This design was run with modified .lib files in place of the original ASAP7 PDK's. Gate delays, capacitances and power were changed (see the excerpt below), so these are not the results of the original ASAP7. The PDK's .lef, .gds and wire RC files are unchanged.

## config.mk

```make
export PLATFORM = asap7
export DESIGN_NAME = seq_det_scheduler
export DESIGN_NICKNAME = d
export VERILOG_FILES = /design/src/rtl/seq_det_scheduler.sv
export SDC_FILE = /design/constraint.sdc
export NUM_CORES = 1
export LEC_CHECK = 0
export ABC_AREA = 0
export BUFFER_PORTS_ARGS = -buffer_cell BUFx2_ASAP7_75t_R
export CORE_UTILIZATION = 62
export CORNER = TC
export DETAILED_ROUTE_END_ITERATION = 10
export PLACE_DENSITY_LB_ADDON = 0.15
export SYNTH_ARGS = -nofsm -noshare
export SYNTH_HDL_FRONTEND = slang
export SYNTH_SLANG_ARGS = --single-unit
export TC_NLDM_LIB_FILES = /design/modified/asap7sc7p5t_AO_RVT_TT_nldm_211120.lib /design/modified/asap7sc7p5t_INVBUF_RVT_TT_nldm_220122.lib /design/modified/asap7sc7p5t_OA_RVT_TT_nldm_211120.lib /design/modified/asap7sc7p5t_SIMPLE_RVT_TT_nldm_211120.lib /design/modified/asap7sc7p5t_SEQ_RVT_TT_nldm_220123.lib
```

## constraint.sdc

```tcl
# times in ps, capacitances in fF
create_clock -name Clk -period 360 [get_ports Clk]
set_clock_uncertainty 10 [all_clocks]
set_input_delay 54 -clock Clk [delete_from_list [all_inputs] [get_ports Clk]]
set_output_delay 54 -clock Clk [all_outputs]
set_load 10 [all_outputs]
```

## src/rtl/seq_det_scheduler.sv

```systemverilog
// Round-robin time-share of one serial sequence detector among N bit sources; frame = CLEAR, FRAME_LEN RUN, DRAIN, DONE.
// Hit_valid lands FRAME_LEN+3 cycles after the grant decision; dropping Req[sel] mid-frame aborts with no result.
module seq_det_scheduler #(
  parameter int N         = 4,
  parameter int FRAME_LEN = 8,
  parameter int CNT_W     = 4,
  localparam int SW       = (N > 1) ? $clog2(N) : 1
) (
  input  logic             Clk,
  input  logic             Rst_n,
  input  logic [N-1:0]     Req,
  input  logic [N-1:0]     Bit_in,
  output logic [N-1:0]     Grant,
  output logic             Det_X,
  output logic             Det_clr,
  input  logic             Det_Y,
  output logic             Hit_valid,
  output logic [SW-1:0]    Hit_src,
  output logic [CNT_W-1:0] Hit_count,
  output logic             Busy
);
  localparam int BW = $clog2(FRAME_LEN + 1);

  typedef enum logic [2:0] {S_IDLE, S_CLEAR, S_RUN, S_DRAIN, S_DONE} state_t;

  state_t           state_q;
  logic [SW-1:0]    ptr_q, sel_q, sel_d;
  logic             found_d;
  logic [SW:0]      rr_idx;
  logic [BW-1:0]    bit_cnt_q;
  logic [CNT_W-1:0] hit_cnt_q, hit_cnt_d;
  logic [N-1:0]     grant_q;
  logic             det_clr_q, hit_valid_q, busy_q;
  logic [SW-1:0]    hit_src_q;
  logic [CNT_W-1:0] hit_count_q;

  // First requester strictly after the last-granted pointer, wrapping modulo N.
  always_comb begin
    sel_d   = ptr_q;
    found_d = 1'b0;
    rr_idx  = '0;
    for (int i = 1; i <= N; i++) begin
      rr_idx = {1'b0, ptr_q} + (SW+1)'(i);
      if (rr_idx >= (SW+1)'(N)) rr_idx = rr_idx - (SW+1)'(N);
      if (!found_d && Req[rr_idx[SW-1:0]]) begin
        found_d = 1'b1;
        sel_d   = rr_idx[SW-1:0];
      end
    end
  end

  always_comb begin
    hit_cnt_d = hit_cnt_q;
    if (Det_Y && (hit_cnt_q != {CNT_W{1'b1}})) hit_cnt_d = hit_cnt_q + CNT_W'(1);
  end

  always_ff @(posedge Clk or negedge Rst_n) begin
    if (!Rst_n) begin
      state_q     <= S_IDLE;
      ptr_q       <= SW'(N - 1);
      sel_q       <= '0;
      bit_cnt_q   <= '0;
      hit_cnt_q   <= '0;
      grant_q     <= '0;
      det_clr_q   <= 1'b0;
      hit_valid_q <= 1'b0;
      hit_src_q   <= '0;
      hit_count_q <= '0;
      busy_q      <= 1'b0;
    end else begin
      det_clr_q   <= 1'b0;
      hit_valid_q <= 1'b0;
      // A source that withdraws mid-frame forfeits its turn.
      if ((state_q inside {S_CLEAR, S_RUN, S_DRAIN}) && !Req[sel_q]) begin
        state_q <= S_IDLE;
        grant_q <= '0;
        busy_q  <= 1'b0;
        ptr_q   <= sel_q;
      end else begin
        case (state_q)
          S_IDLE: begin
            if (found_d) begin
              sel_q     <= sel_d;
              grant_q   <= N'(1) << sel_d;
              bit_cnt_q <= '0;
              hit_cnt_q <= '0;
              det_clr_q <= 1'b1;
              busy_q    <= 1'b1;
              state_q   <= S_CLEAR;
            end
          end
          S_CLEAR: state_q <= S_RUN;
          S_RUN: begin
            hit_cnt_q <= hit_cnt_d;
            bit_cnt_q <= bit_cnt_q + BW'(1);
            if (bit_cnt_q == BW'(FRAME_LEN - 1)) state_q <= S_DRAIN;
          end
          S_DRAIN: begin
            hit_cnt_q   <= hit_cnt_d;
            grant_q     <= '0;
            ptr_q       <= sel_q;
            hit_valid_q <= 1'b1;
            hit_src_q   <= sel_q;
            hit_count_q <= hit_cnt_d;
            state_q     <= S_DONE;
          end
          S_DONE: begin
            busy_q  <= 1'b0;
            state_q <= S_IDLE;
          end
          default: state_q <= S_IDLE;
        endcase
      end
    end
  end

  assign Grant     = grant_q;
  assign Det_X     = (state_q == S_RUN) ? Bit_in[sel_q] : 1'b0;
  assign Det_clr   = det_clr_q;
  assign Hit_valid = hit_valid_q;
  assign Hit_src   = hit_src_q;
  assign Hit_count = hit_count_q;
  assign Busy      = busy_q;

endmodule

```

## asap7_excerpts/config.mk

```make
# Some lines of asap7/config.mk
# A value set with ?= is a default, which the design's own settings replace.
export DONT_USE_CELLS          = *x1p*_ASAP7* *xp*_ASAP7*
export DONT_USE_CELLS          += SDF* ICG*
export IO_PLACER_H             ?= M4
export IO_PLACER_V             ?= M5
export MIN_ROUTING_LAYER       ?= M2
export MIN_CLK_ROUTING_LAYER   ?= M4
export MAX_ROUTING_LAYER       ?= M7
```

## asap7_excerpts/tech.lef

```lef
# Some lines of asap7/lef/asap7_tech_1x_201209.lef
LAYER M2
  TYPE ROUTING ;
  DIRECTION HORIZONTAL ;
  WIDTH 0.018 ;
  PITCH 0.045 0.036 ;
END M2
LAYER M3
  TYPE ROUTING ;
  DIRECTION VERTICAL ;
  PITCH 0.036 ;
  WIDTH 0.018 ;
END M3
LAYER M4
  TYPE ROUTING ;
  DIRECTION HORIZONTAL ;
  PITCH 0.048 ;
  WIDTH 0.024 ;
END M4
LAYER M5
  TYPE ROUTING ;
  DIRECTION VERTICAL ;
  PITCH 0.048 ;
  WIDTH 0.024 ;
END M5
LAYER M6
  TYPE ROUTING ;
  DIRECTION HORIZONTAL ;
  PITCH 0.064 ;
  WIDTH 0.032 ;
END M6
LAYER M7
  TYPE ROUTING ;
  DIRECTION VERTICAL ;
  PITCH 0.064 ;
  WIDTH 0.032 ;
  TYPE ROUTING ;
  DIRECTION VERTICAL ;
END M7
# Some lines of asap7/lef/asap7sc7p5t_28_R_1x_220121a.lef
SITE asap7sc7p5t
  CLASS CORE ;
  SIZE 0.054 BY 0.270 ;
END asap7sc7p5t
```

## asap7_excerpts/setRC.tcl

```tcl
# Some lines of asap7/setRC.tcl
# Resistance in kohm and capacitance in fF, per um of wire. Final timing uses extracted values instead.
set_layer_rc -layer M2 -resistance 4.62311E-02 -capacitance 1.84542E-01
set_layer_rc -layer M3 -resistance 3.63251E-02 -capacitance 1.53955E-01
set_layer_rc -layer M4 -resistance 2.03083E-02 -capacitance 1.89434E-01
set_layer_rc -layer M5 -resistance 1.93005E-02 -capacitance 1.71593E-01
set_layer_rc -layer M6 -resistance 1.18619E-02 -capacitance 1.76146E-01
set_layer_rc -layer M7 -resistance 1.25311E-02 -capacitance 1.47030E-01
set_wire_rc -signal -resistance 3.23151E-02 -capacitance 1.73323E-01
set_wire_rc -clock -resistance 5.13971E-02 -capacitance 1.44549E-01
```

## asap7_excerpts/modified/cells.lib

```liberty
/* modified .lib: these are not the original PDK's values */
/* Excerpt of the modified library that the flow read. Cells: for some kinds of gate, the type with
   the most total area after synthesis of the first run. Some cells of the worst setup path after
   synthesis of the first run are included. Some of that path's arcs have their delay table, with
   only the index points near the path's slews and loads. Where several tables fit an arc's edges,
   the slowest sets its delay; tables that set no delay on this path are left out. Further tables
   are examples, with their first few index points only. Units and nominal conditions, the same in
   each file, are given once. Everything else is left out. */
/* /design/modified/asap7sc7p5t_AO_RVT_TT_nldm_211120.lib (modified) */
library (asap7sc7p5t_AO_RVT_TT_nldm_211120) {
  delay_model : table_lookup;
  capacitive_load_unit (1,ff);
  leakage_power_unit : "1pW";
  time_unit : "1ps";
  voltage_unit : "1V";
  nom_voltage : 0.7;
  lu_table_template (delay_template_7x7_x1) {
    variable_1 : input_net_transition;
    variable_2 : total_output_net_capacitance;
  }
  power_lut_template (power_template_7x7_x1) {
    variable_1 : input_transition_time;
    variable_2 : total_output_net_capacitance;
  }
  cell (AO21x1_ASAP7_75t_R) {
    area : 0.08748;
    pin (Y) {
      direction : output;
      function : "(A1 * A2) + (B)";
      max_capacitance : 46.08;
      timing () {
        related_pin : "B";
        timing_sense : positive_unate;
        timing_type : combinational;
        when : "(!A1 * A2)";
        cell_fall (delay_template_7x7_x1) {
          index_1 ("10, 20");
          index_2 ("1.44, 2.88");
          values ( \
            "19.0835, 23.0838", \
            "21.0129, 25.0198" \
          );
        }
      }
    }
    pin (A1) {
      direction : input;
      capacitance : 0.800676;
    }
    pin (A2) {
      direction : input;
      capacitance : 0.820829;
    }
    pin (B) {
      direction : input;
      capacitance : 0.821861;
    }
  }
  cell (AOI21x1_ASAP7_75t_R) {
    area : 0.11664;
    leakage_power () {
      value : 167.586;
    }
    pin (Y) {
      direction : output;
      function : "(!A1 * !B) + (!A2 * !B)";
      max_capacitance : 23.04;
      timing () {
        related_pin : "B";
        timing_sense : negative_unate;
        timing_type : combinational;
        when : "(A1 * !A2)";
        cell_rise (delay_template_7x7_x1) {
          index_1 ("5, 10, 20");
          index_2 ("1.44, 2.88");
          values ( \
            "10.009, 14.3208", \
            "11.1722, 15.513", \
            "13.6216, 17.9126" \
          );
        }
      }
      internal_power () {
        related_pin : "B";
        when : "(!A1 * !A2)";
        rise_power (power_template_7x7_x1) {
          index_1 ("5, 10, 20");
          index_2 ("0.36, 0.72, 1.44");
          values ( \
            "0.157267, 0.159714, 0.1627", \
            "0.153705, 0.156749, 0.159502", \
            "0.153543, 0.153505, 0.154461" \
          );
        }
      }
    }
    pin (A1) {
      direction : input;
      capacitance : 1.60203;
    }
    pin (A2) {
      direction : input;
      capacitance : 1.38714;
    }
    pin (B) {
      direction : input;
      capacitance : 1.63349;
    }
  }
}
/* /design/modified/asap7sc7p5t_INVBUF_RVT_TT_nldm_220122.lib (modified) */
library (asap7sc7p5t_INVBUF_RVT_TT_nldm_211120) {
  lu_table_template (delay_template_7x7_x1) {
    variable_1 : input_net_transition;
    variable_2 : total_output_net_capacitance;
  }
  power_lut_template (power_template_7x7_x1) {
    variable_1 : input_transition_time;
    variable_2 : total_output_net_capacitance;
  }
  cell (BUFx6f_ASAP7_75t_R) {
    area : 0.1458;
    leakage_power () {
      value : 376.53;
    }
    pin (Y) {
      direction : output;
      function : "A";
      max_capacitance : 184.32;
      timing () {
        related_pin : "A";
        timing_sense : positive_unate;
        timing_type : combinational;
        cell_rise (delay_template_7x7_x1) {
          index_1 ("5, 10");
          index_2 ("2.88, 5.76");
          values ( \
            "7.63823, 8.89741", \
            "8.53835, 9.79493" \
          );
        }
      }
    }
    pin (A) {
      direction : input;
      capacitance : 1.56373;
    }
  }
  cell (INVx1_ASAP7_75t_R) {
    area : 0.04374;
    leakage_power () {
      value : 54.7399;
    }
    pin (Y) {
      direction : output;
      function : "!A";
      max_capacitance : 46.08;
      internal_power () {
        related_pin : "A";
        rise_power (power_template_7x7_x1) {
          index_1 ("5, 10");
          index_2 ("0.72, 1.44");
          values ( \
            "0.0644353, 0.0661212", \
            "0.0616056, 0.0631961" \
          );
        }
      }
    }
    pin (A) {
      direction : input;
      capacitance : 0.681921;
    }
  }
  cell (INVx6_ASAP7_75t_R) {
    area : 0.11664;
    pin (Y) {
      direction : output;
      function : "!A";
      max_capacitance : 368.64;
      timing () {
        related_pin : "A";
        timing_sense : negative_unate;
        timing_type : combinational;
        cell_fall (delay_template_7x7_x1) {
          index_1 ("40, 80");
          index_2 ("5.76, 11.52");
          values ( \
            "12.7668, 17.66", \
            "16.7393, 23.5409" \
          );
        }
      }
    }
    pin (A) {
      direction : input;
      capacitance : 3.83068;
    }
  }
}
/* /design/modified/asap7sc7p5t_OA_RVT_TT_nldm_211120.lib (modified) */
library (asap7sc7p5t_OA_RVT_TT_nldm_211120) {
  lu_table_template (delay_template_7x7_x1) {
    variable_1 : input_net_transition;
    variable_2 : total_output_net_capacitance;
  }
  cell (OA211x2_ASAP7_75t_R) {
    area : 0.11664;
    leakage_power () {
      value : 201.226;
    }
    pin (Y) {
      direction : output;
      function : "(A1 * B * C) + (A2 * B * C)";
      max_capacitance : 92.16;
      timing () {
        related_pin : "A1";
        timing_sense : positive_unate;
        timing_type : combinational;
        cell_rise (delay_template_7x7_x1) {
          index_1 ("5, 10, 20");
          index_2 ("1.44, 2.88");
          values ( \
            "17.1925, 19.9286", \
            "18.1133, 20.8528", \
            "20.136, 22.8656" \
          );
        }
      }
    }
    pin (A1) {
      direction : input;
      capacitance : 0.658924;
    }
    pin (A2) {
      direction : input;
      capacitance : 0.697826;
    }
    pin (B) {
      direction : input;
      capacitance : 0.531646;
    }
    pin (C) {
      direction : input;
      capacitance : 0.546013;
    }
  }
}
/* /design/modified/asap7sc7p5t_SIMPLE_RVT_TT_nldm_211120.lib (modified) */
library (asap7sc7p5t_SIMPLE_RVT_TT_nldm_211120) {
  lu_table_template (delay_template_7x7_x1) {
    variable_1 : input_net_transition;
    variable_2 : total_output_net_capacitance;
  }
  cell (AND2x2_ASAP7_75t_R) {
    area : 0.08748;
    leakage_power () {
      value : 220.185;
    }
    pin (Y) {
      direction : output;
      function : "(A * B)";
      max_capacitance : 92.16;
      timing () {
        related_pin : "A";
        timing_sense : positive_unate;
        timing_type : combinational;
        cell_rise (delay_template_7x7_x1) {
          index_1 ("5, 10, 20");
          index_2 ("1.44, 2.88");
          values ( \
            "18.2481, 21.613", \
            "19.3856, 22.7404", \
            "21.5535, 24.9025" \
          );
        }
      }
    }
    pin (A) {
      direction : input;
      capacitance : 0.618657;
    }
    pin (B) {
      direction : input;
      capacitance : 0.673692;
    }
  }
  cell (NAND2x1_ASAP7_75t_R) {
    area : 0.08748;
    leakage_power () {
      value : 62.0401;
    }
    pin (Y) {
      direction : output;
      function : "(!A) + (!B)";
      max_capacitance : 46.08;
    }
    pin (A) {
      direction : input;
      capacitance : 1.31694;
    }
    pin (B) {
      direction : input;
      capacitance : 1.31714;
    }
  }
  cell (NAND2x2_ASAP7_75t_R) {
    area : 0.1458;
    pin (Y) {
      direction : output;
      function : "(!A) + (!B)";
      max_capacitance : 92.16;
      timing () {
        related_pin : "A";
        timing_sense : negative_unate;
        timing_type : combinational;
        cell_rise (delay_template_7x7_x1) {
          index_1 ("10, 20, 40");
          index_2 ("11.52, 23.04");
          values ( \
            "26.8702, 45.8802", \
            "29.9194, 48.9639", \
            "36.2866, 55.0814" \
          );
        }
      }
    }
    pin (A) {
      direction : input;
      capacitance : 2.55633;
    }
    pin (B) {
      direction : input;
      capacitance : 2.71256;
    }
  }
  cell (NOR2x1_ASAP7_75t_R) {
    area : 0.08748;
    leakage_power () {
      value : 64.009;
    }
    pin (Y) {
      direction : output;
      function : "(!A * !B)";
      max_capacitance : 46.08;
      timing () {
        related_pin : "A";
        timing_sense : negative_unate;
        timing_type : combinational;
        cell_rise (delay_template_7x7_x1) {
          index_1 ("5, 10");
          index_2 ("0.72, 1.44, 2.88");
          values ( \
            "6.2674, 8.16202, 11.8945", \
            "7.28277, 9.19235, 12.9442" \
          );
        }
      }
    }
    pin (A) {
      direction : input;
      capacitance : 1.1816;
    }
    pin (B) {
      direction : input;
      capacitance : 1.20027;
    }
  }
  cell (OR3x1_ASAP7_75t_R) {
    area : 0.08748;
    leakage_power () {
      value : 135.338;
    }
    pin (Y) {
      direction : output;
      function : "(A) + (B) + (C)";
      max_capacitance : 46.08;
    }
    pin (A) {
      direction : input;
      capacitance : 0.609254;
    }
    pin (B) {
      direction : input;
      capacitance : 0.569654;
    }
    pin (C) {
      direction : input;
      capacitance : 0.569948;
    }
  }
  cell (OR4x2_ASAP7_75t_R) {
    area : 0.11664;
    pin (Y) {
      direction : output;
      function : "(A) + (B) + (C) + (D)";
      max_capacitance : 92.16;
      timing () {
        related_pin : "D";
        timing_sense : positive_unate;
        timing_type : combinational;
        cell_fall (delay_template_7x7_x1) {
          index_1 ("5, 10");
          index_2 ("1.44, 2.88, 5.76");
          values ( \
            "26.8035, 29.5827, 33.9509", \
            "27.4259, 30.2089, 34.5806" \
          );
        }
      }
    }
    pin (A) {
      direction : input;
      capacitance : 0.61208;
    }
    pin (B) {
      direction : input;
      capacitance : 0.568124;
    }
    pin (C) {
      direction : input;
      capacitance : 0.564774;
    }
    pin (D) {
      direction : input;
      capacitance : 0.58271;
    }
  }
  cell (TIEHIx1_ASAP7_75t_R) {
    area : 0.04374;
    leakage_power () {
      value : 0.762845;
    }
    pin (H) {
      direction : output;
      function : "1";
    }
  }
  cell (XOR2x2_ASAP7_75t_R) {
    area : 0.16038;
    leakage_power () {
      value : 279.975;
    }
    pin (Y) {
      direction : output;
      function : "(A * !B) + (!A * B)";
      max_capacitance : 92.16;
      timing () {
        related_pin : "A";
        timing_sense : positive_unate;
        timing_type : combinational;
        when : "!B";
        cell_rise (delay_template_7x7_x1) {
          index_1 ("5, 10");
          index_2 ("1.44, 2.88, 5.76");
          values ( \
            "11.1987, 13.098, 16.3529", \
            "11.7851, 13.6831, 16.9381" \
          );
        }
      }
    }
    pin (A) {
      direction : input;
      capacitance : 1.41809;
    }
    pin (B) {
      direction : input;
      capacitance : 1.49693;
    }
  }
}
/* /design/modified/asap7sc7p5t_SEQ_RVT_TT_nldm_220123.lib (modified) */
library (asap7sc7p5t_SEQ_RVT_TT_nldm_220123) {
  lu_table_template (delay_template_7x7) {
    variable_1 : input_net_transition;
    variable_2 : total_output_net_capacitance;
  }
  power_lut_template (passive_power_template_7x1) {
    variable_1 : input_transition_time;
  }
  cell (DFFASRHQNx1_ASAP7_75t_R) {
    area : 0.37908;
    leakage_power () {
      value : 285.669;
    }
    pin (QN) {
      direction : output;
      function : "IQN";
      max_capacitance : 46.08;
      timing () {
        related_pin : "CLK";
        timing_sense : non_unate;
        timing_type : rising_edge;
        cell_rise (delay_template_7x7) {
          index_1 ("5, 10");
          index_2 ("0.72, 1.44, 2.88");
          values ( \
            "29.233, 32.1894, 37.0509", \
            "30.2161, 33.1715, 38.0363" \
          );
        }
      }
    }
    pin (CLK) {
      direction : input;
      capacitance : 0.569366;
      internal_power () {
        when : "(!D * !RESETN * !SETN * !QN)";
        rise_power (passive_power_template_7x1) {
          index_1 ("5, 10");
          values ( \
            "0.168219, 0.166388" \
          );
        }
      }
    }
    pin (D) {
      direction : input;
      capacitance : 0.690865;
    }
    pin (RESETN) {
      direction : input;
      capacitance : 0.909942;
    }
    pin (SETN) {
      direction : input;
      capacitance : 1.32772;
    }
    ff (IQN,IQNN) {
      clear : "!SETN";
      clocked_on : "CLK";
      next_state : "!D";
      preset : "!RESETN";
    }
  }
}
```

(results with the modified .lib)
* The excerpt's cells in the synthesized netlist of the first run
** Cells by type
- DFFASRHQNx1 :: count 28, total area 10.614 µm²
- INVx1 :: count 29, total area 1.268 µm²
- AOI21x1 :: count 9, total area 1.050 µm²
- NAND2x1 :: count 12, total area 1.050 µm²
- AO21x1 :: count 10, total area 0.875 µm²
- OA211x2 :: count 7, total area 0.816 µm²
- NOR2x1 :: count 8, total area 0.700 µm²
- BUFx6f :: count 3, total area 0.437 µm²
- OR3x1 :: count 5, total area 0.437 µm²
- AND2x2 :: count 4, total area 0.350 µm²
- XOR2x2 :: count 1, total area 0.160 µm²
- NAND2x2 :: count 1, total area 0.146 µm²
- INVx6 :: count 1, total area 0.117 µm²
- OR4x2 :: count 1, total area 0.117 µm²
- TIEHIx1 :: count 1, total area 0.044 µm²
- types not in the excerpt (16) :: count 46, total area 5.351 µm²
- total :: count 166, total area 23.532 µm²

* Slew, load and delay along the worst setup path after synthesis of the first run
No wires, ideal clock.
** Start of the path
- Path type :: input -> register
- Arrival at the input port :: 54.0 ps
** Arc by arc
- OR4x2 :: pins D -> Y, edge in and out fall -> fall, input transition 0.0 ps, fanout 3, load 4.51 fF, arc delay 31.4 ps, arrival at the output 85.4 ps
- NAND2x2 :: pins A -> Y, edge in and out fall -> rise, input transition 16.7 ps, fanout 9, load 12.21 fF, arc delay 30.1 ps, arrival at the output 115.5 ps
- INVx6 :: pins A -> Y, edge in and out rise -> fall, input transition 50.4 ps, fanout 7, load 6.07 fF, arc delay 14.1 ps, arrival at the output 129.6 ps
- AO21x1 :: pins B -> Y, edge in and out fall -> fall, input transition 15.7 ps, fanout 1, load 1.63 fF, arc delay 20.7 ps, arrival at the output 150.3 ps
- AOI21x1 :: pins B -> Y, edge in and out fall -> rise, input transition 12.0 ps, fanout 4, load 2.56 fF, arc delay 15.0 ps, arrival at the output 165.3 ps
- AO32x2 :: pins B1 -> Y, edge in and out rise -> rise, input transition 22.5 ps, fanout 1, load 0.69 fF, arc delay 23.9 ps, arrival at the output 189.2 ps
** End of the path
- Arrival :: 189.2 ps
- Required time :: 338.7 ps
- Path slack :: 149.6 ps

(results with the modified .lib)
==> results of run 1 <==
-- power by group through the flow --
stage          registers (mW)  clock network [mW]  logic (mW)
3_3_place_gp            0.138                   0       0.283
5_1_grt                 0.140              0.0434       0.296
4_1_cts                 0.138              0.0415       0.287
6_report                0.138              0.0408       0.286
2_1_floorplan           0.116                   0       0.277
3_5_place_dp            0.139                   0       0.286
-- layout by cell type, fill, tap and decap left out, drive strengths merged --
cell	n
INV	31
DFFASRHQN	28
TIEHI	28
BUF	28
NAND2	13
AO21	10
AOI21	9
NOR2	8
OA211	7
OA21	7
AO32	6
OR3	5
OAI21	5
OR4	5
AND2	4
AO22	4
AND3	4
AOI22	3
OR2	3
AOI211	2
OR5	1
OA31	1
NAND3	1
XOR2	1
-- worst reg2reg max path, stage by stage, from the launching register on --
cell         delay (ps)
DFFASRHQNx1          62
AND3x4               41
NAND2x2              30
INVx6                16
AO21x1               22
AOI21x1              17
AO32x2               26
-- stage by stage --
step	cells	area, um2	util [%]
after floorplan	193	24.71	-
after global placement	254	27.02	74.54
after detailed placement	254	27.02	74.54
after CTS	258	27.41	75.62
after global routing	258	27.41	75.62
final	258	27.41	75.62
-- how the worst max path moves through the flow --
stage	end	startpoint	slack, ps	cells after the start
final	Det_X	state_q[2]	111	4
after detailed placement	Grant[1]	Req[1]	129	7
after global placement	Grant[2]	Req[1]	131	7
after floorplan	Grant[0]	Req[2]	150	6
after CTS	Det_X	state_q[2]	111	4
after global routing	Det_X	state_q[2]	106	4
-- area by class of cell --
class	instances	area, um2	area share, %
Clock buffer	4	0.3937	1.436
Timing Repair Buffer	24	1.750	6.383
Inverter	31	1.443	5.266
Multi-Input combinational cell	99	10.70	39.04
Tie cell	28	1.225	4.468
Sequential cell	28	10.61	38.72
Tap cell	44	1.283	4.681
-- flip-flops by register name (all words and copies together) (netlist names) --
name and cells:
bit_cnt_q 4, sel_q 2, Det_clr 1, Hit_count 4, hit_cnt_q 4, Grant 4, Busy 1, Hit_valid 1
ptr_q 2, Hit_src 2, state_q 3
-- kinds of logic (layout without fill, tap and decap cells) --
group / Yosys count / after routing / share of synthesized area [%]
and+or+nand+nor: 44 / 44 / 17.91
AOI/OAI and AO/OA: 54 / 54 / 26.89
buffers and inverters: 38 / 59 / 9.232
xor gates and xnor gates: 1 / 1 / 0.6815
other: 1 / 28 / 0.1859
DFF: 28 / 28 / 45.11
-- metal layers --
metal  routed length [um]  up-vias  share of wire (%)  global-route usage, %
M1                      -      632                  -                      -
M2                    135      899                 35                  14.90
M3                    205       85                 53                  15.68
M4                     35       14                9.1                  2.601
M5                     10        0                2.6                  1.884
M6                      0        0                  0                      0
M7                      0        -                  0                      0
==> key figures, run 1 <==
Outcome
  – Outcome: finished clean

Worst setup path
  – Crit. End Element: primary output
  – Reg2reg setup slack: between 100 and 150 ps
  – Buf/Inv on CP: 1
  – Crit-path cells: NAND2x1, NOR2x1, OA211x2, BUFx2
  – R2r worst-path depth: 6
  – Reg2reg start: state_q[2]
  – Critical Path Max Stage Delay: between 60 and 70 ps
  – Startpoint types: register
  – CP max stage cell: DFFASRHQNx1
  – Crit path kind: register to primary output
  – CP required: around 300 ps
  – Worst path top cell family by delay: flip-flops
  – Crit path max fanout: 10
  – Critical path arrival: roughly 190 ps
  – Reg2reg end: Grant[0]

Run
  – Max Cap Viol: 0

Timing
  – Final setup viols: 0
  – Hold Vio Cnt, Final: 0
  – Final setup TNS: 0 ps
  – Slew HR: about 74%
  – RSZ-0062 raised after global routing: false
  – FMAX: approximately 4.0 GHz
  – Worst-Margin Slew: about 83 ps
  – Setup ws final: between 100 and 150 ps
  – Tcrit/Tclk final: between 60% and 70%
  – Final Max Tran Viols: 0
  – Time the worst path needs with I/O delays and setup: ~250 ps
  – Final Hold Slack: between 20 and 25 ps

Synthesis
  – Post-synth top flop: DFFASRHQNx1
  – Post-synth top area cell: DFFASRHQNx1
  – Ys async rst share: 100.0%
  – Cell variety after synth: 31
  – Top post-synthesis cells by count: 29 x INVx1, 28 x DFFASRHQNx1, 12 x NAND2x1
  – #FFs+latches synth: 28
  – Post-Syn Instances: between 150 and 200
  – Register area share after synthesis: 45.11%
  – Mapped Avg Cell Area: 0.1418 um2
  – Most common cell in the netlist: INVx1
  – Synthesis Warnings: 1
  – Top cell type's share of synthesized area: between 40% and 50%
  – Top post-synthesis cells by area: DFFASRHQNx1 45%, INVx1 5.4%, AOI21x1 4.5%
  – Synth Cell Area: between 20 and 25 um2

Global routing
  – Overall routing resource usage: between 7 and 8%
  – First-pass GRT wire length: between 600 and 700 um
  – Grt ovf: 0
  – Number of global-route vias before repair: roughly 1.5k
  – Largest net degree at the start of global routing: 29

Floorplanning
  – Num rows: 22
  – Die ar.: about 67 um2
  – Core area: about 36 um2
  – Die Span Y: 8.160 um
  – Die Wd: roughly 8 um
  – Initial Utilization: between 60% and 70%
  – Num ports: 25

Finish
  – Number of fill cells: roughly 200
  – Post-layout nets: 226
  – Layout cell share with drive strength beyond 1: about 28%
  – P&R area growth vs syn: 16.48%
  – Ant diodes: 0

Power and ir drop
  – Clk network pwr share: 8.8%
  – Pwr Total: between 400 and 500 uW
  – LEAKAGE: between 15 and 20 nW
  – Sequential share of power: just under 30%
  – PD cells: 16950 nW/um2
  – Switching power: about 300 uW
  – Logic pwr share: between 60% and 70%
  – Worst vdd ir: about 0.0051 V
  – Sw Share: 64.43%
  – Int Power: between 150 and 200 uW

Placement
  – I/O Buffers: 24
  – Post-DP HPWL: between 300 and 400 um
  – Post-Place Worst Slack: around 130 ps
  – GP Congestion: 0.4948

Clocking
  – Deepest clock path buffer count: 2
  – Cts hold-fix bufs: 0
  – CTS H-tree depth: 1
  – Worst-skew pair later-pin latency: between 20 and 30 ps
  – CTS tree: built
  – CTS clk-pin slew, worst paths: around 28 ps
  – Cts repair resizes: 0
  – Clock tree sinks: 28
  – CTS Buf Count: 3
  – Postcts setup bufs: 0
  – Root Buffer: BUFx2

Drt
  – 1st-pass router iterations: 2
  – Routed WL per cell: about 1.5 um
  – DRT iter0 DRCs: 46
  – Final ANT Viol Nets: 0
  – DRC violations left: 0
  – Vias: 1630
  – Total Wirelength: roughly 390 um
  – Vias per cell: approximately 6.3

Hold path
  – Min-Delay Endpoint: Hit_count[1]
  – Hold Startpoint: Hit_count[1]
  – Worst Hold Path Cells: 1
  – Hold crit path type: register to register
No activity file was read; power rests on OpenSTA's default activity.
==> inputs of run 2 (changes only) <==
--- a/config.mk
+++ b/config.mk
@@ -7,7 +7,7 @@
 export LEC_CHECK = 0
 export ABC_AREA = 0
 export BUFFER_PORTS_ARGS = -buffer_cell BUFx2_ASAP7_75t_R
-export CORE_UTILIZATION = 62
+export CORE_UTILIZATION = 57
 export CORNER = TC
 export DETAILED_ROUTE_END_ITERATION = 10
 export PLACE_DENSITY_LB_ADDON = 0.15
==> constraint.sdc (replaced) <==
# times in ps, capacitances in fF
create_clock -name Clk -period 240 [get_ports Clk]
set_clock_uncertainty 10 [all_clocks]
set_input_delay 36 -clock Clk [delete_from_list [all_inputs] [get_ports Clk]]
set_output_delay 36 -clock Clk [all_outputs]
set_load 10 [all_outputs]
(results with the modified .lib)
==> run 2 against run 1 <==
Global-route usage increased by 0.36 points. Sequential cell count is the same. Cell area increased by 1.2%. Largest power group unchanged. Via count fell by 0.92%. Non-clock buffer count grew 4. Sequential share of layout area shrank 0.45 points. Combinational power rose by 57%. Utilization shrank 5.5 points. Cell count up 2.3%. Critical path depth up 1. Wire length is 4.2% higher.
==> key figures, run 2 (synthesis results as in run 1) <==
Worst setup path
  – CP Capture Point: Det_X
  – Crit path max fanout: 9 (-1)
  – Critical path arrival: 170 ps (-15 ps)
  – Reg2reg start: sel_q[0]
  – Crit path from: state_q[2]
  – Crit. End Element: primary output
  – CP required: 194 ps (-102 ps)
  – Reg2reg setup slack: 27 ps (-99 ps)
  – Crit path kind: register to primary output
  – Startpoint types: register
  – Reg2reg end: bit_cnt_q[1]
  – R2r worst-path depth: 5 (-1)

Clocking
  – CTS clk-pin slew, worst paths: 29 ps (about the same)
  – Cts repair resizes: 0 (unchanged)
  – CTS tree: built
  – Clock tree sinks: 28 (unchanged)
  – Root Buffer: BUFx2
  – Worst-skew pair later-pin latency: 29 ps (about the same)
  – CTS Buf Count: 3 (unchanged)
  – Cts hold-fix bufs: 0 (unchanged)
  – CTS H-tree depth: 1 (unchanged)
  – Postcts setup bufs: 0 (unchanged)
  – Deepest clock path buffer count: 2 (unchanged)

Drt
  – DRT iter0 DRCs: 45 (-2.2%)
  – Total Wirelength: 401 um (+4.2%)
  – Routed WL per cell: 1.519 um (+1.8%)
  – Final ANT Viol Nets: 0 (unchanged)
  – DR WL M3: 213 um (+3.9%)
  – WL M4: 34 um (-2.9%)
  – DRC violations left: 0 (unchanged)
  – DR top layer: M5
  – 1st-pass router iterations: 2 (unchanged)
  – Vias: 1615 (-0.92%)
  – WL M2: 141 um (+4.4%)
  – Vias per cell: 6.117 (-3.2%)

Outcome
  – Outcome: finished clean

Placement
  – Post-Place Worst Slack: 31.27 ps (-97.69 ps)
  – I/O Buffers: 24 (unchanged)
  – GP Congestion: 0.4775 (-3.5%)
  – Dpl cell area: 27.43 um2 (+1.5%)
  – Post-DP HPWL: 324.6 um (+6.4%)

Floorplanning
  – Die ar.: 70.98 um2 (+6.6%)
  – Initial Utilization: 59.47% (-5.5 points)
  – Num ports: 25 (unchanged)
  – Num rows: 23 (+4.5%)
  – Die Wd: 8.425 um (+3.2%)
  – Core area: 39.57 um2 (+9.2%)
  – Die Span Y: 8.425 um (+3.2%)

Global routing
  – Largest net degree at the start of global routing: 29 (unchanged)
  – Grt ovf: 0 (unchanged)
  – Number of global-route vias before repair: 1521 (-0.33%)
  – Overall routing resource usage: 7.557% (+0.36 points)
  – First-pass GRT wire length: 677 um (+6.6%)

Timing
  – Setup ws final: 23.82 ps (-86.91 ps)
  – Slew HR: 75.44% (+1.4 points)
  – Final Max Tran Viols: 0 (unchanged)
  – Worst-Margin Slew: 78.60 ps (-4.599 ps)
  – Time the worst path needs with I/O delays and setup: ~220 ps
  – RSZ-0062 raised after global routing: false
  – Hold Vio Cnt, Final: 0 (unchanged)
  – Final setup TNS: 0 ps (unchanged)
  – FMAX: 4.626 GHz
  – Final setup viols: 0 (unchanged)
  – Tcrit/Tclk final: about nine tenths

Power and ir drop
  – Int Power: 245.9 uW (+49%)
  – Worst vdd ir: 0.009181 V (+79%)
  – Logic pwr share: 64.0% (+2.4 points)
  – Sequential share of power: 27.8% (-1.8 points)
  – PD cells: 25330 nW/um2 (+49%)
  – Sw Share: 64.99% (+0.56 points)
  – Clk network pwr share: 8.3% (-0.5 points)
  – Switching power: 456.6 uW (+53%)
  – LEAKAGE: 19.15 nW (+2.5%)

Hold path
  – Hold crit path type: input port to asynchronous set/reset pin

Finish
  – Post-layout nets: 230 (+1.8%)
  – Layout cell share with drive strength beyond 1: 29.36% (+1.3 points)
  – P&R area growth vs syn: 17.84%
  – Most common cell after layout, fill and taps aside: INVx1
  – Design area: 27.73 um2 (+1.2%)
  – Commonest cells after routing, fill and taps aside: 29 x INVx1, 28 x DFFASRHQNx1, 28 x TIEHIx1
  – Ant diodes: 0 (unchanged)

Run
  – Max Cap Viol: 0 (unchanged)
==> run 2: worst min path at each step <==
stage / from / to / slack, ps / depth (start not counted)
finish: Rst_n / Hit_count[2] / 8 / 1
global route: Rst_n / Hit_count[2] / 9 / 1
CTS: Rst_n / Hit_count[2] / 9 / 1
detailed placement: Hit_count[1] / Hit_count[1] / 24 / 1
global placement: Hit_count[1] / Hit_count[1] / 24 / 1
floorplan: Rst_n / ptr_q[0] / 11 / 0
==> run 2: area by class of cell <==
class / instances / area (um2)
clock buffers: 3 / 0.2187
clock inverters: 1 / 0.08748
fillers: 219 / 11.84
inverters: 31 / 1.443
multi-input cells: 99 / 10.70
flip-flops and latches: 28 / 10.61
well taps: 46 / 1.341
tie cells: 28 / 1.225
repair buffers: 28 / 2.100
==> run 2: power groups by stage <==
| stage | Sequential (mW) | Combinational [mW] | Clock (mW) |
|---|---|---|---|
| global route | 0.200 | 0.469 | 0.0628 |
| finish | 0.195 | 0.449 | 0.0580 |
| floorplan | 0.174 | 0.415 | 0 |
| global placement | 0.196 | 0.443 | 0 |
| detailed placement | 0.198 | 0.450 | 0 |
| CTS | 0.195 | 0.451 | 0.0592 |
==> run 2: through the flow <==
stage	util [%]	hold slack (ps)	total power, mW	std cells
after floorplan	-	10.80	0.5888	193
after global placement	69.31	23.73	0.6386	260
after detailed placement	69.31	23.79	0.6476	260
after CTS	70.08	9.005	0.7054	264
after global routing	70.08	9.332	0.7318	264
final	70.08	7.983	0.7025	264
==> run 2: routing by layer <==
metal | vias to the layer above | track usage (%)
M2 | 882 | 15.96
M3 | 78 | 16.40
M6 | 0 | 0
M4 | 15 | 2.401
M1 | 640 | -
M7 | - | 0
M5 | 0 | 2.079
==> run 2: critical path, cell delays in order, from the launching register on <==
cell	delay, ps
DFFASRHQNx1	41
BUFx3	17
NAND2x1	16
NOR2x1	18
OA211x2	28
BUFx2	18
